`config.mk`:
```
export PLATFORM = asap7
export DESIGN_NAME = t5_dmem
export DESIGN_NICKNAME = d
export VERILOG_FILES = /design/src/rtl/t5_pkg.sv /design/src/rtl/t5_dmem_lane.sv /design/src/rtl/t5_dmem.sv
export SDC_FILE = /design/constraint.sdc
export NUM_CORES = 1
export LEC_CHECK = 0
export BUFFER_PORTS_ARGS = -buffer_cell BUFx2_ASAP7_75t_R
export CAP_MARGIN = 20
export CORE_ASPECT_RATIO = 0.9
export CORE_UTILIZATION = 35
export CORNER = WC
export DETAILED_ROUTE_END_ITERATION = 12
export PLACE_DENSITY = 0.65
export SLEW_MARGIN = 20
export SYNTH_ARGS = -nofsm -noshare
export SYNTH_HDL_FRONTEND = slang
export SYNTH_SLANG_ARGS = --single-unit
```
`constraint.sdc`:
```
# times in ps, capacitances in fF
create_clock -name sclk -period 630 [get_ports sclk]
set_clock_uncertainty 15 [all_clocks]
set_input_delay 63 -clock sclk [delete_from_list [all_inputs] [get_ports sclk]]
set_output_delay 63 -clock sclk [all_outputs]
set_load 1 [all_outputs]
```
`src/rtl/t5_pkg.sv`:
```
// Shared definitions for the t5 data-memory initiator.
// Provides access-size codes, FSM state encoding and the default abort limit.
package t5_pkg;

  localparam logic [1:0] SZ_B = 2'b00;
  localparam logic [1:0] SZ_H = 2'b01;
  localparam logic [1:0] SZ_W = 2'b10;

  localparam int TMO_DEF = 16;

  typedef enum logic {
    ST_IDLE = 1'b0,
    ST_BUSY = 1'b1
  } state_t;

endpackage

```
`src/rtl/t5_dmem_lane.sv`:
```
// Byte-lane steering for data accesses: lane select, replicated store data
// and misalignment flag from size, address offset and rs2 data (all comb).
module t5_dmem_lane
  import t5_pkg::*;
#(
  parameter int XLEN = 32
) (
  input  logic [1:0]      size,
  input  logic [1:0]      off,
  input  logic [XLEN-1:0] dat,
  output logic [3:0]      sel,
  output logic [XLEN-1:0] dto,
  output logic            mis
);

  always_comb begin
    sel = 4'h0;
    dto = dat;
    mis = 1'b0;
    case (size)
      SZ_B: begin
        sel = 4'b0001 << off;
        dto = {4{dat[7:0]}};
      end
      SZ_H: begin
        sel = off[1] ? 4'hC : 4'h3;
        dto = {2{dat[15:0]}};
        mis = off[0];
      end
      SZ_W: begin
        sel = 4'hF;
        dto = dat;
        mis = |off;
      end
      // size 11 has no legal access
      default: mis = 1'b1;
    endcase
  end

endmodule

```
`src/rtl/t5_dmem.sv`:
```
// Wishbone data-port initiator driven by the X stage: issues classic
// load/store cycles, stalls the pipeline until ack or timeout abort.
// Ports: sclk/srst, X-stage request (xld/xst/xfn3/xadr/xdat/xhart/sena),
// Wishbone master (dwb_*), xsel/dhart to load-extension, dstall/dmis/derr.
module t5_dmem
  import t5_pkg::*;
#(
  parameter int XLEN = 32,
  parameter int TMO  = TMO_DEF
) (
  input  logic            sclk,
  input  logic            srst,
  input  logic            sena,
  input  logic            xld,
  input  logic            xst,
  input  logic [2:0]      xfn3,
  input  logic [XLEN-1:0] xadr,
  input  logic [XLEN-1:0] xdat,
  input  logic [1:0]      xhart,
  output logic [XLEN-3:0] dwb_adr,
  output logic [XLEN-1:0] dwb_dto,
  output logic [3:0]      dwb_sel,
  output logic            dwb_stb,
  output logic            dwb_cyc,
  output logic            dwb_wre,
  input  logic            dwb_ack,
  output logic [3:0]      xsel,
  output logic [1:0]      dhart,
  output logic            dstall,
  output logic            dmis,
  output logic            derr
);

  localparam int CW = $clog2(TMO) + 1;
  localparam logic [CW-1:0] CLAST = CW'(TMO - 1);

  state_t          st;
  logic [CW-1:0]   cnt;
  logic            done;
  logic [3:0]      sel;
  logic [XLEN-1:0] dto;
  logic            mis;
  logic            xreq;
  logic            launch;
  logic            busy;
  logic            last;
  logic            unused;

  assign unused = xfn3[2];

  t5_dmem_lane #(
    .XLEN(XLEN)
  ) u_lane (
    .size(xfn3[1:0]),
    .off (xadr[1:0]),
    .dat (xdat),
    .sel (sel),
    .dto (dto),
    .mis (mis)
  );

  assign xreq   = (xld | xst) & ~mis;
  assign busy   = (st == ST_BUSY);
  assign last   = (cnt == CLAST);
  // done keeps a completed-but-not-advanced instruction from reissuing
  assign launch = (st == ST_IDLE) & xreq & ~done;
  assign dstall = launch | (busy & ~dwb_ack & ~last);
  assign dmis   = (xld | xst) & mis;

  always_ff @(posedge sclk or posedge srst) begin
    if (srst) begin
      st      <= ST_IDLE;
      cnt     <= '0;
      done    <= 1'b0;
      derr    <= 1'b0;
      dwb_stb <= 1'b0;
      dwb_cyc <= 1'b0;
      dwb_wre <= 1'b0;
      dwb_adr <= '0;
      dwb_dto <= '0;
      dwb_sel <= 4'h0;
      xsel    <= 4'h0;
      dhart   <= 2'b00;
    end else begin
      derr <= 1'b0;
      if (sena) done <= 1'b0;
      case (st)
        ST_IDLE: begin
          if (launch) begin
            st      <= ST_BUSY;
            cnt     <= '0;
            dwb_stb <= 1'b1;
            dwb_cyc <= 1'b1;
            dwb_wre <= xst;
            dwb_adr <= xadr[XLEN-1:2];
            dwb_dto <= dto;
            dwb_sel <= sel;
            xsel    <= sel;
            dhart   <= xhart;
          end
        end
        ST_BUSY: begin
          if (dwb_ack || last) begin
            st      <= ST_IDLE;
            dwb_stb <= 1'b0;
            dwb_cyc <= 1'b0;
            // ack beats a coincident timeout
            derr    <= ~dwb_ack;
            done    <= ~sena;
          end else begin
            cnt <= cnt + 1'b1;
          end
        end
        default: st <= ST_IDLE;
      endcase
    end
  end

endmodule

```
==> impl_metrics.env, run 1 <==
export IMPL_synthSimpleGateAreaFrac=0.156
export IMPL_final_util=0.466
export IMPL_die_h_microns=14.3
export IMPL_rows=45
export IMPL_yosysWarningCount=1
export IMPL_cp_arrival_ps=463
export IMPL_remaining_drc_errors=0
export IMPL_grt_pass1_wl_mm=2.09
export IMPL_worst_slack_ps=89.4
export IMPL_drive_gt1_frac=0.489
export IMPL_grt_start_max_net_pins=46
export IMPL_slew_headroom=0.452
export IMPL_rr_startpoint="done"
export IMPL_cp_top_family="flip-flops"
export IMPL_rr_endpoint="dwb_dto[29]"
export IMPL_drv_cap=0
export IMPL_place_ws_ps=145
export IMPL_r2r_setup_slack_ps=179
export IMPL_cts_htree_levels=3
export IMPL_globalplace_congestion=0.547
export IMPL_peakVddDrop_mv=1.08
export IMPL_port_buffers=151
export IMPL_ys_seq_elements=78
export IMPL_initial_core_util=0.356
export IMPL_cts_resized=0
export IMPL_critical_path_class="register to output port"
export IMPL_grt_usage=0.0733
export IMPL_start_kind="register"
export IMPL_clk_pin_slew_worst_paths_ps=37
export IMPL_hold_buffers=4
export IMPL_clockBufferDepth=2
export IMPL_mostFrequentLayoutCell="BUFx2"
export IMPL_cts_tree="done"
export IMPL_finalHoldViolCount=0
export IMPL_die_x_microns=15.7
export IMPL_period_minus_slack_ps=541
export IMPL_synth_adder_area_share=0
export IMPL_final_period_utilization=0.858
export IMPL_finalSetupViolations=0
export IMPL_slew_violations=0
export IMPL_drt_initial_drc_count=134
export IMPL_power_density_nw_per_um2=5840
export IMPL_rsz0062_at_grt="false"
export IMPL_ff2ff_path_depth=5
export IMPL_numCtsBuffers=9
export IMPL_power_uw=452
export IMPL_overflow=0
export IMPL_dp_final_hpwl_mm=1.03
export IMPL_worst_path_max_fanout=7
export IMPL_final_cell_mix="BUFx2 (181), INVx1 (92), DFFASRHQNx1 (78), TIEHIx1 (78), OA21x2 (64)"
export IMPL_status="finished, final reports clean"
export IMPL_area_growth_pct=31.0
export IMPL_antenna_cells=0
export IMPL_worstSetupEndpoint="dstall"
export IMPL_clock_sinks=78
export IMPL_synth_comb_area_leader="compound AO/OA/AOI/OAI gates"
export IMPL_crit_start="cnt[1]"
export IMPL_ios=153
export IMPL_synth_cell_type_count=24
export IMPL_critPathBufInv=1
export IMPL_synth_xor_area_frac=0.00271
export IMPL_crit_required_ps=552
export IMPL_route_m3_wl_microns=585
export IMPL_nets=743
export IMPL_worst_slew_pin_transition_ps=175
export IMPL_final_setup_tns_ps=0
export IMPL_crit_chain="OR4x1 > OA21x2 > AO21x1 > BUFx2"
export IMPL_core_area_sq_um=166
export IMPL_instances_no_fill=763
export IMPL_drt_vias_per_instance=6.00
export IMPL_hold_class="primary input to register"
export IMPL_synth_area_sq_um=59.1
export IMPL_clk_latency_ps=93
export IMPL_drt_wl_total_mm=1.35
export IMPL_vias=4578
export IMPL_fmax_mhz=1850
export IMPL_critPathCaptureType="output port"
export IMPL_grt_pass1_vias=4296
export IMPL_path_depth=4
export IMPL_cpPeakStageDelay_ps=132
export IMPL_die_area_sq_um=225
export IMPL_syn_inst=432
export IMPL_n_fill_cell=906
export IMPL_crit_slowest_cell="DFFASRHQNx1"
export IMPL_yosysSeqAreaShare=0.500
export IMPL_dr_pass1_iters=4
export IMPL_power_leakage_nw=715
export IMPL_wl_m4_microns=147
export IMPL_postCtsSetupRepairBufs=0
export IMPL_wl_per_cell_microns=1.77
export IMPL_wl_m2_microns=521
export IMPL_cts_root_buf="BUFx4"
export IMPL_syn_area_per_cell_sq_um=0.137
export IMPL_synth_compound_area_frac=0.222
export IMPL_drtAntennaViolNets=0
export IMPL_dpl_cell_count=725
-- stage by stage --
stage / hold slack [ps] / instance area (sq um)
after floorplan: 57.2 / 62.5
after global placement: 68.8 / 74.0
after detailed placement: 68.8 / 74.0
after CTS: 0.945 / 76.1
after global routing: 0.0731 / 77.4
final: 7.19 / 77.4
-- synth_stat cells --
master        n  area [sq um]
AND2x2        3         0.262
AO21x1       12          1.05
AO222x2       1         0.175
AO32x1        4         0.467
AOI21x1      17          1.98
BUFx12f       1         0.262
BUFx2        27          1.97
BUFx3         3         0.262
BUFx6f        3         0.437
DFFASRHQNx1  78          29.6
INVx1        93          4.07
NAND2x1      35          3.06
NOR2x1        5         0.437
NOR3x1        2         0.321
OA211x2      17          1.98
OA21x2       64          6.53
OAI21x1       4         0.467
OAI22x1       3         0.437
OR2x2        44          3.85
OR3x1        10         0.875
OR4x1         3         0.306
OR5x1         1         0.117
TIEHIx1       1        0.0437
XOR2x2        1         0.160
-- area by class of cell --
class | instances | area (sq um) | share of cell area
inverter | 93 | 4.10 | 0.0529
clock buffer | 14 | 1.65 | 0.0213
clock inverter | 2 | 0.146 | 0.00188
tie | 78 | 3.41 | 0.0441
sequential | 78 | 29.6 | 0.382
tap | 90 | 2.62 | 0.0339
multi-input combinational | 226 | 22.5 | 0.290
timing repair buffer | 182 | 13.4 | 0.173
-- state kept, by name, summed over array words and instances (netlist names) --
register and flops:
xsel 4, dwb_wre 1, derr 1, busy 1, dhart 2, done 1, dwb_adr 30, cnt 5
dwb_dto 32, dwb_cyc 1
-- how the worst min path moves through the flow --
stage | start | end | cells after the start
after floorplan | sena | done | 2
after global placement | dwb_dto[30] | dwb_dto[30] | 1
after detailed placement | dwb_dto[22] | dwb_dto[22] | 1
after CTS | xhart[1] | dhart[1] | 3
after global routing | xadr[26] | dwb_adr[24] | 3
final | xdat[23] | dwb_dto[23] | 4
-- kinds of logic after synthesis --
kind of cell	Yosys count
and+or+nand+nor	103
AOI/OAI and AO/OA	122
DFF	78
other	1
xor gates and xnor gates	1
buffers and inverters	127
-- power by group --
part / internal (mW) / total (mW) / switching, mW
sequential: 0.173 / 0.194 / 0.0210
clock: 0.0380 / 0.0765 / 0.0385
combinational: 0.0963 / 0.181 / 0.0839
total: 0.308 / 0.452 / 0.143
-- worst min-delay path: cells and delay by family --
kind	cells	cell delay, ps
buffers and inverters	1	23
AOI/OAI and AO/OA	2	45
and+or+nand+nor	1	12
-- metal layers --
layer / global-route usage / up-vias / part of all wire
M1: - / 1739 / -
M2: 0.164 / 2456 / 0.39
M3: 0.129 / 287 / 0.43
M4: 0.0307 / 94 / 0.11
M5: 0.0402 / 2 / 0.070
M6: 0 / 0 / 0
M7: 0 / - / 0
Note: power is estimated with default switching activity, not from simulation.
==> run 2, diff against run 1 <==
--- a/config.mk
+++ b/config.mk
@@ -5,7 +5,7 @@
 export SDC_FILE = /design/constraint.sdc
 export NUM_CORES = 1
 export LEC_CHECK = 0
-export BUFFER_PORTS_ARGS = -buffer_cell BUFx2_ASAP7_75t_R
+export BUFFER_PORTS_ARGS = -buffer_cell BUFx3_ASAP7_75t_R
 export CAP_MARGIN = 20
 export CORE_ASPECT_RATIO = 0.9
 export CORE_UTILIZATION = 35
==> run 2 against run 1 <==
First-iteration DRC count down 56%; final cell count up 2.5%; final area up 4.6%; register-to-register slack about the same; non-clock buffer count up 19; critical path depth unchanged; largest cell class unchanged; wire length up 1.5%; global-route usage up 0.085 points; flip-flop and latch count unchanged; sequential share of layout area down 1.7 points; largest power group is now combinational logic; clock power about the same; power up 4.7%.
==> impl_metrics.env, run 2 (synthesis gave the netlist of run 1 again) <==
export IMPL_status="finished, final reports clean"
export IMPL_port_buffers=151
export IMPL_peakVddDrop_mv=1.35
export IMPL_hold_start="xdat[30]"
export IMPL_die_x_microns=15.7
export IMPL_hold_buffers=3
export IMPL_placedInstanceArea_sq_um=76.2
export IMPL_wl_m2_microns=534
export IMPL_cp_arrival_ps=469
export IMPL_mostFrequentLayoutCell="BUFx3"
export IMPL_slew_violations=0
export IMPL_instances_no_fill=782
export IMPL_rsz0062_at_grt="false"
export IMPL_cts_resized=0
export IMPL_fmax_mhz=1830
export IMPL_hold_class="primary input to register"
export IMPL_start_kind="register"
export IMPL_drive_gt1_frac=0.503
export IMPL_crit_required_ps=552
export IMPL_final_area_sq_um=81.0
export IMPL_postCtsSetupRepairBufs=0
export IMPL_whs_ps=4.92
export IMPL_remaining_drc_errors=0
export IMPL_finalSetupViolations=0
export IMPL_power_leakage_nw=805
export IMPL_critPathCaptureType="output port"
export IMPL_final_util=0.488
export IMPL_nets=762
export IMPL_route_m3_wl_microns=613
export IMPL_grt_usage=0.0742
export IMPL_clock_sinks=78
export IMPL_crit_start="done"
export IMPL_clk_pin_slew_worst_paths_ps=37
export IMPL_core_area_sq_um=166
export IMPL_numCtsBuffers=9
export IMPL_critical_path_class="register to output port"
export IMPL_dr_pass1_iters=3
export IMPL_area_growth_pct=37.0
export IMPL_dp_final_hpwl_mm=1.03
export IMPL_die_area_sq_um=225
export IMPL_final_period_utilization=0.869
export IMPL_worst_slew_pin_transition_ps=236
export IMPL_finalHoldViolCount=0
export IMPL_drt_vias_per_instance=5.96
export IMPL_top_register="dwb_dto"
export IMPL_clockBufferDepth=2
export IMPL_final_cell_mix="BUFx3 (152), INVx1 (92), DFFASRHQNx1 (78), TIEHIx1 (78), OA21x2 (64)"
export IMPL_power_density_nw_per_um2=5840
export IMPL_vias=4664
export IMPL_grt_pass1_vias=4392
export IMPL_cts_root_buf="BUFx4"
export IMPL_grt_pass1_wl_mm=2.13
export IMPL_antenna_cells=0
export IMPL_worst_slack_ps=82.7
export IMPL_clk_latency_ps=93
export IMPL_ios=153
export IMPL_drv_cap=0
export IMPL_drt_wl_total_mm=1.37
export IMPL_largest_registers="dwb_dto x32, dwb_adr x30, cnt x5"
export IMPL_rows=45
export IMPL_drtAntennaViolNets=0
export IMPL_die_h_microns=14.3
export IMPL_largest_register_ffs=32
export IMPL_power_uw=473
export IMPL_grt_start_max_net_pins=49
export IMPL_cts_tree="done"
export IMPL_initial_core_util=0.356
export IMPL_wl_m4_microns=141
export IMPL_wl_per_cell_microns=1.75
export IMPL_slew_headroom=0.262
export IMPL_period_minus_slack_ps=547
export IMPL_rr_startpoint="busy"
export IMPL_overflow=0
export IMPL_cts_htree_levels=3
export IMPL_dpl_cell_count=725
export IMPL_globalplace_congestion=0.546
export IMPL_final_setup_tns_ps=0
export IMPL_worst_path_max_fanout=22
export IMPL_place_ws_ps=142
export IMPL_drt_initial_drc_count=59
==> run 2: cell types whose count changed in the layout (fill, tap and decap cells not counted), sizes merged <==
cell / previous run / this run
BUF: 196 / 213
INV: 95 / 97
==> run 2: final timing paths <==
check                         endpoint  slack (ps)  depth (start not counted)
max in group asynchronous  dwb_adr[18]         391                          4
setup / recovery                dstall          83                          4
hold reg to reg            dwb_dto[18]          68                          1
min in group asynchronous  dwb_adr[19]          20                          3
hold / removal             dwb_dto[30]           5                          4
setup reg to reg           dwb_adr[14]         179                          4
==> run 2: cell type report <==
| type | instances | area [sq um] |
|---|---|---|
| tie | 78 | 3.41 |
| sequential | 78 | 29.6 |
| clock inverter | 4 | 0.335 |
| tap | 90 | 2.62 |
| timing repair buffer | 201 | 17.0 |
| multi-input combinational | 226 | 22.5 |
| inverter | 93 | 4.10 |
| fill | 864 | 85.0 |
| clock buffer | 12 | 1.47 |
==> run 2: critical path, cell delays in order (launching register included) <==
cell,delay (ps)
DFFASRHQNx1,95
OA211x2,80
OA21x2,74
AO21x1,79
BUFx3,46
==> run 2: routing by layer <==
layer,part of all wire,vias to the layer above,GRT usage
M7,0,-,0
M6,0,0,0
M5,0.058,0,0.0330
M4,0.10,89,0.0294
M3,0.45,290,0.136
M2,0.39,2508,0.167
M1,-,1777,-
==> run 2: report_power, final <==
group	switching, mW	internal (mW)	total, mW
combinational	0.0864	0.115	0.202
clock	0.0406	0.0360	0.0766
sequential	0.0210	0.173	0.194
total	0.148	0.324	0.473
==> run 3, diff against run 2 <==
--- a/config.mk
+++ b/config.mk
@@ -7,12 +7,13 @@
 export LEC_CHECK = 0
 export BUFFER_PORTS_ARGS = -buffer_cell BUFx3_ASAP7_75t_R
 export CAP_MARGIN = 20
+export CELL_PAD_IN_SITES_DETAIL_PLACEMENT = 0
+export CELL_PAD_IN_SITES_GLOBAL_PLACEMENT = 2
 export CORE_ASPECT_RATIO = 0.9
 export CORE_UTILIZATION = 35
 export CORNER = WC
 export DETAILED_ROUTE_END_ITERATION = 12
-export PLACE_DENSITY = 0.65
-export SLEW_MARGIN = 20
+export PLACE_DENSITY = 0.92
 export SYNTH_ARGS = -nofsm -noshare
 export SYNTH_HDL_FRONTEND = slang
 export SYNTH_SLANG_ARGS = --single-unit
==> run 3 against run 2 <==
Clock power decreased by 12%; final area decreased by 1.6%; register-to-register slack about the same; largest power group unchanged; via count decreased by 2.0%; sequential share of layout area increased by 0.60 points; largest cell class unchanged; critical path type unchanged; hold slack improved by 2.2 ps; setup slack improved by 17 ps; maximum frequency increased by 3.1%.
==> impl_metrics.env, run 3 (synthesis gave the netlist of run 1 again) <==
export IMPL_status="finished, final reports clean"
export IMPL_route_m3_wl_microns=611
export IMPL_cp_arrival_ps=453
export IMPL_wl_per_cell_microns=1.81
export IMPL_final_util=0.480
export IMPL_instances_no_fill=766
export IMPL_clockBufferDepth=2
export IMPL_die_h_microns=14.3
export IMPL_area_growth_pct=34.8
export IMPL_rows=45
export IMPL_n_fill_cell=861
export IMPL_drt_wl_total_mm=1.38
export IMPL_dpl_cell_count=725
export IMPL_remaining_drc_errors=0
export IMPL_dr_pass1_iters=3
export IMPL_port_buffers=151
export IMPL_drtAntennaViolNets=0
export IMPL_initial_core_util=0.356
export IMPL_finalSetupViolations=0
export IMPL_worst_path_max_fanout=7
export IMPL_critical_path_class="register to output port"
export IMPL_die_area_sq_um=225
export IMPL_start_kind="register"
export IMPL_ff_latch_area_sq_um=29.6
export IMPL_finalHoldViolCount=0
export IMPL_numCtsBuffers=9
export IMPL_largest_registers="dwb_dto x32, dwb_adr x30, cnt x5"
export IMPL_crit_required_ps=552
export IMPL_final_cell_mix="BUFx3 (151), INVx1 (92), DFFASRHQNx1 (78), TIEHIx1 (78), OA21x2 (64)"
export IMPL_nets=748
export IMPL_final_period_utilization=0.842
export IMPL_grt_pass1_vias=4275
export IMPL_globalplace_congestion=0.555
export IMPL_wl_m2_microns=543
export IMPL_wl_m4_microns=155
export IMPL_antenna_cells=0
export IMPL_overflow=0
export IMPL_drv_cap=0
export IMPL_postCtsSetupRepairBufs=0
export IMPL_core_area_sq_um=166
export IMPL_clk_latency_ps=91
export IMPL_top_register="dwb_dto"
export IMPL_largest_register_ffs=32
export IMPL_rsz0062_at_grt="false"
export IMPL_worst_slew_pin_transition_ps=262
export IMPL_power_density_nw_per_um2=5800
export IMPL_slew_violations=0
export IMPL_multi_input_area_sq_um=22.5
export IMPL_clock_sinks=78
export IMPL_clk_pin_slew_worst_paths_ps=35
export IMPL_grt_pass1_wl_mm=2.10
export IMPL_hold_class="primary input to register"
export IMPL_mostFrequentLayoutCell="BUFx3"
export IMPL_fmax_mhz=1880
export IMPL_vias=4570
export IMPL_top_layer="M5"
export IMPL_peakVddDrop_mv=1.41
export IMPL_dp_final_hpwl_mm=1.04
export IMPL_critPathCaptureType="output port"
export IMPL_ios=153
export IMPL_drt_initial_drc_count=71
export IMPL_drive_gt1_frac=0.491
export IMPL_final_setup_tns_ps=0
export IMPL_cts_root_buf="BUFx4"
export IMPL_cts_tree="done"
export IMPL_power_leakage_nw=785
export IMPL_period_minus_slack_ps=531
export IMPL_grt_start_max_net_pins=58
export IMPL_slew_headroom=0.182
export IMPL_cts_htree_levels=3
export IMPL_whs_ps=7.08
export IMPL_die_x_microns=15.7
export IMPL_grt_usage=0.0741
export IMPL_drt_vias_per_instance=5.97
-- run 3: metrics by stage --
step	instance area (sq um)	power (mW)	setup slack, ps
floorplan	62.5	0.317	193
global placement	76.2	0.396	118
detailed placement	76.2	0.398	114
CTS	78.1	0.465	92.7
global route	79.7	0.482	73.7
finish	79.7	0.462	99.2
-- run 3: layout make-up --
type | instances | share of cell area
tie | 78 | 0.0428
timing repair buffer | 187 | 0.201
clock inverter | 1 | 0.000915
inverter | 93 | 0.0514
clock buffer | 13 | 0.0178
tap | 90 | 0.0329
sequential | 78 | 0.371
multi-input combinational | 226 | 0.282
-- run 3: worst max-delay path, cell delays in order, from the launching register on --
cell	delay, ps
DFFASRHQNx1	132
OR4x1	72
OA21x2	48
AO21x1	64
BUFx3	45
-- run 3: power breakdown --
part,switching [mW],internal (mW)
Clock,0.0362,0.0313
Combinational,0.0855,0.114
Sequential,0.0209,0.173
Total,0.143,0.319
-- run 3: what timing repair did --
| item | CTS | global route |
|---|---|---|
| hold buffers | 6 | 21 |
| resized for setup | 0 | 0 |
| endpoints found under the hold margin | 26 | 21 |
-- run 3: final timing paths --
check                             from     endpoint  slack (ps)  cells past startpoint
max in group asynchronous         srst  dwb_adr[23]         410                      5
hold / removal                xdat[17]  dwb_dto[17]           7                      4
setup / recovery                cnt[0]       dstall          99                      4
min in group asynchronous         srst  dwb_adr[12]          26                      4
setup reg to reg                  done     dhart[1]         179                      5
hold reg to reg            dwb_dto[27]  dwb_dto[27]          68                      1
-- run 3: metal layers --
layer / vias up / global-route usage
M1: 1747 / -
M2: 2471 / 0.169
M3: 265 / 0.131
M4: 87 / 0.0340
M5: 0 / 0.0335
M6: 0 / 0
M7: - / 0
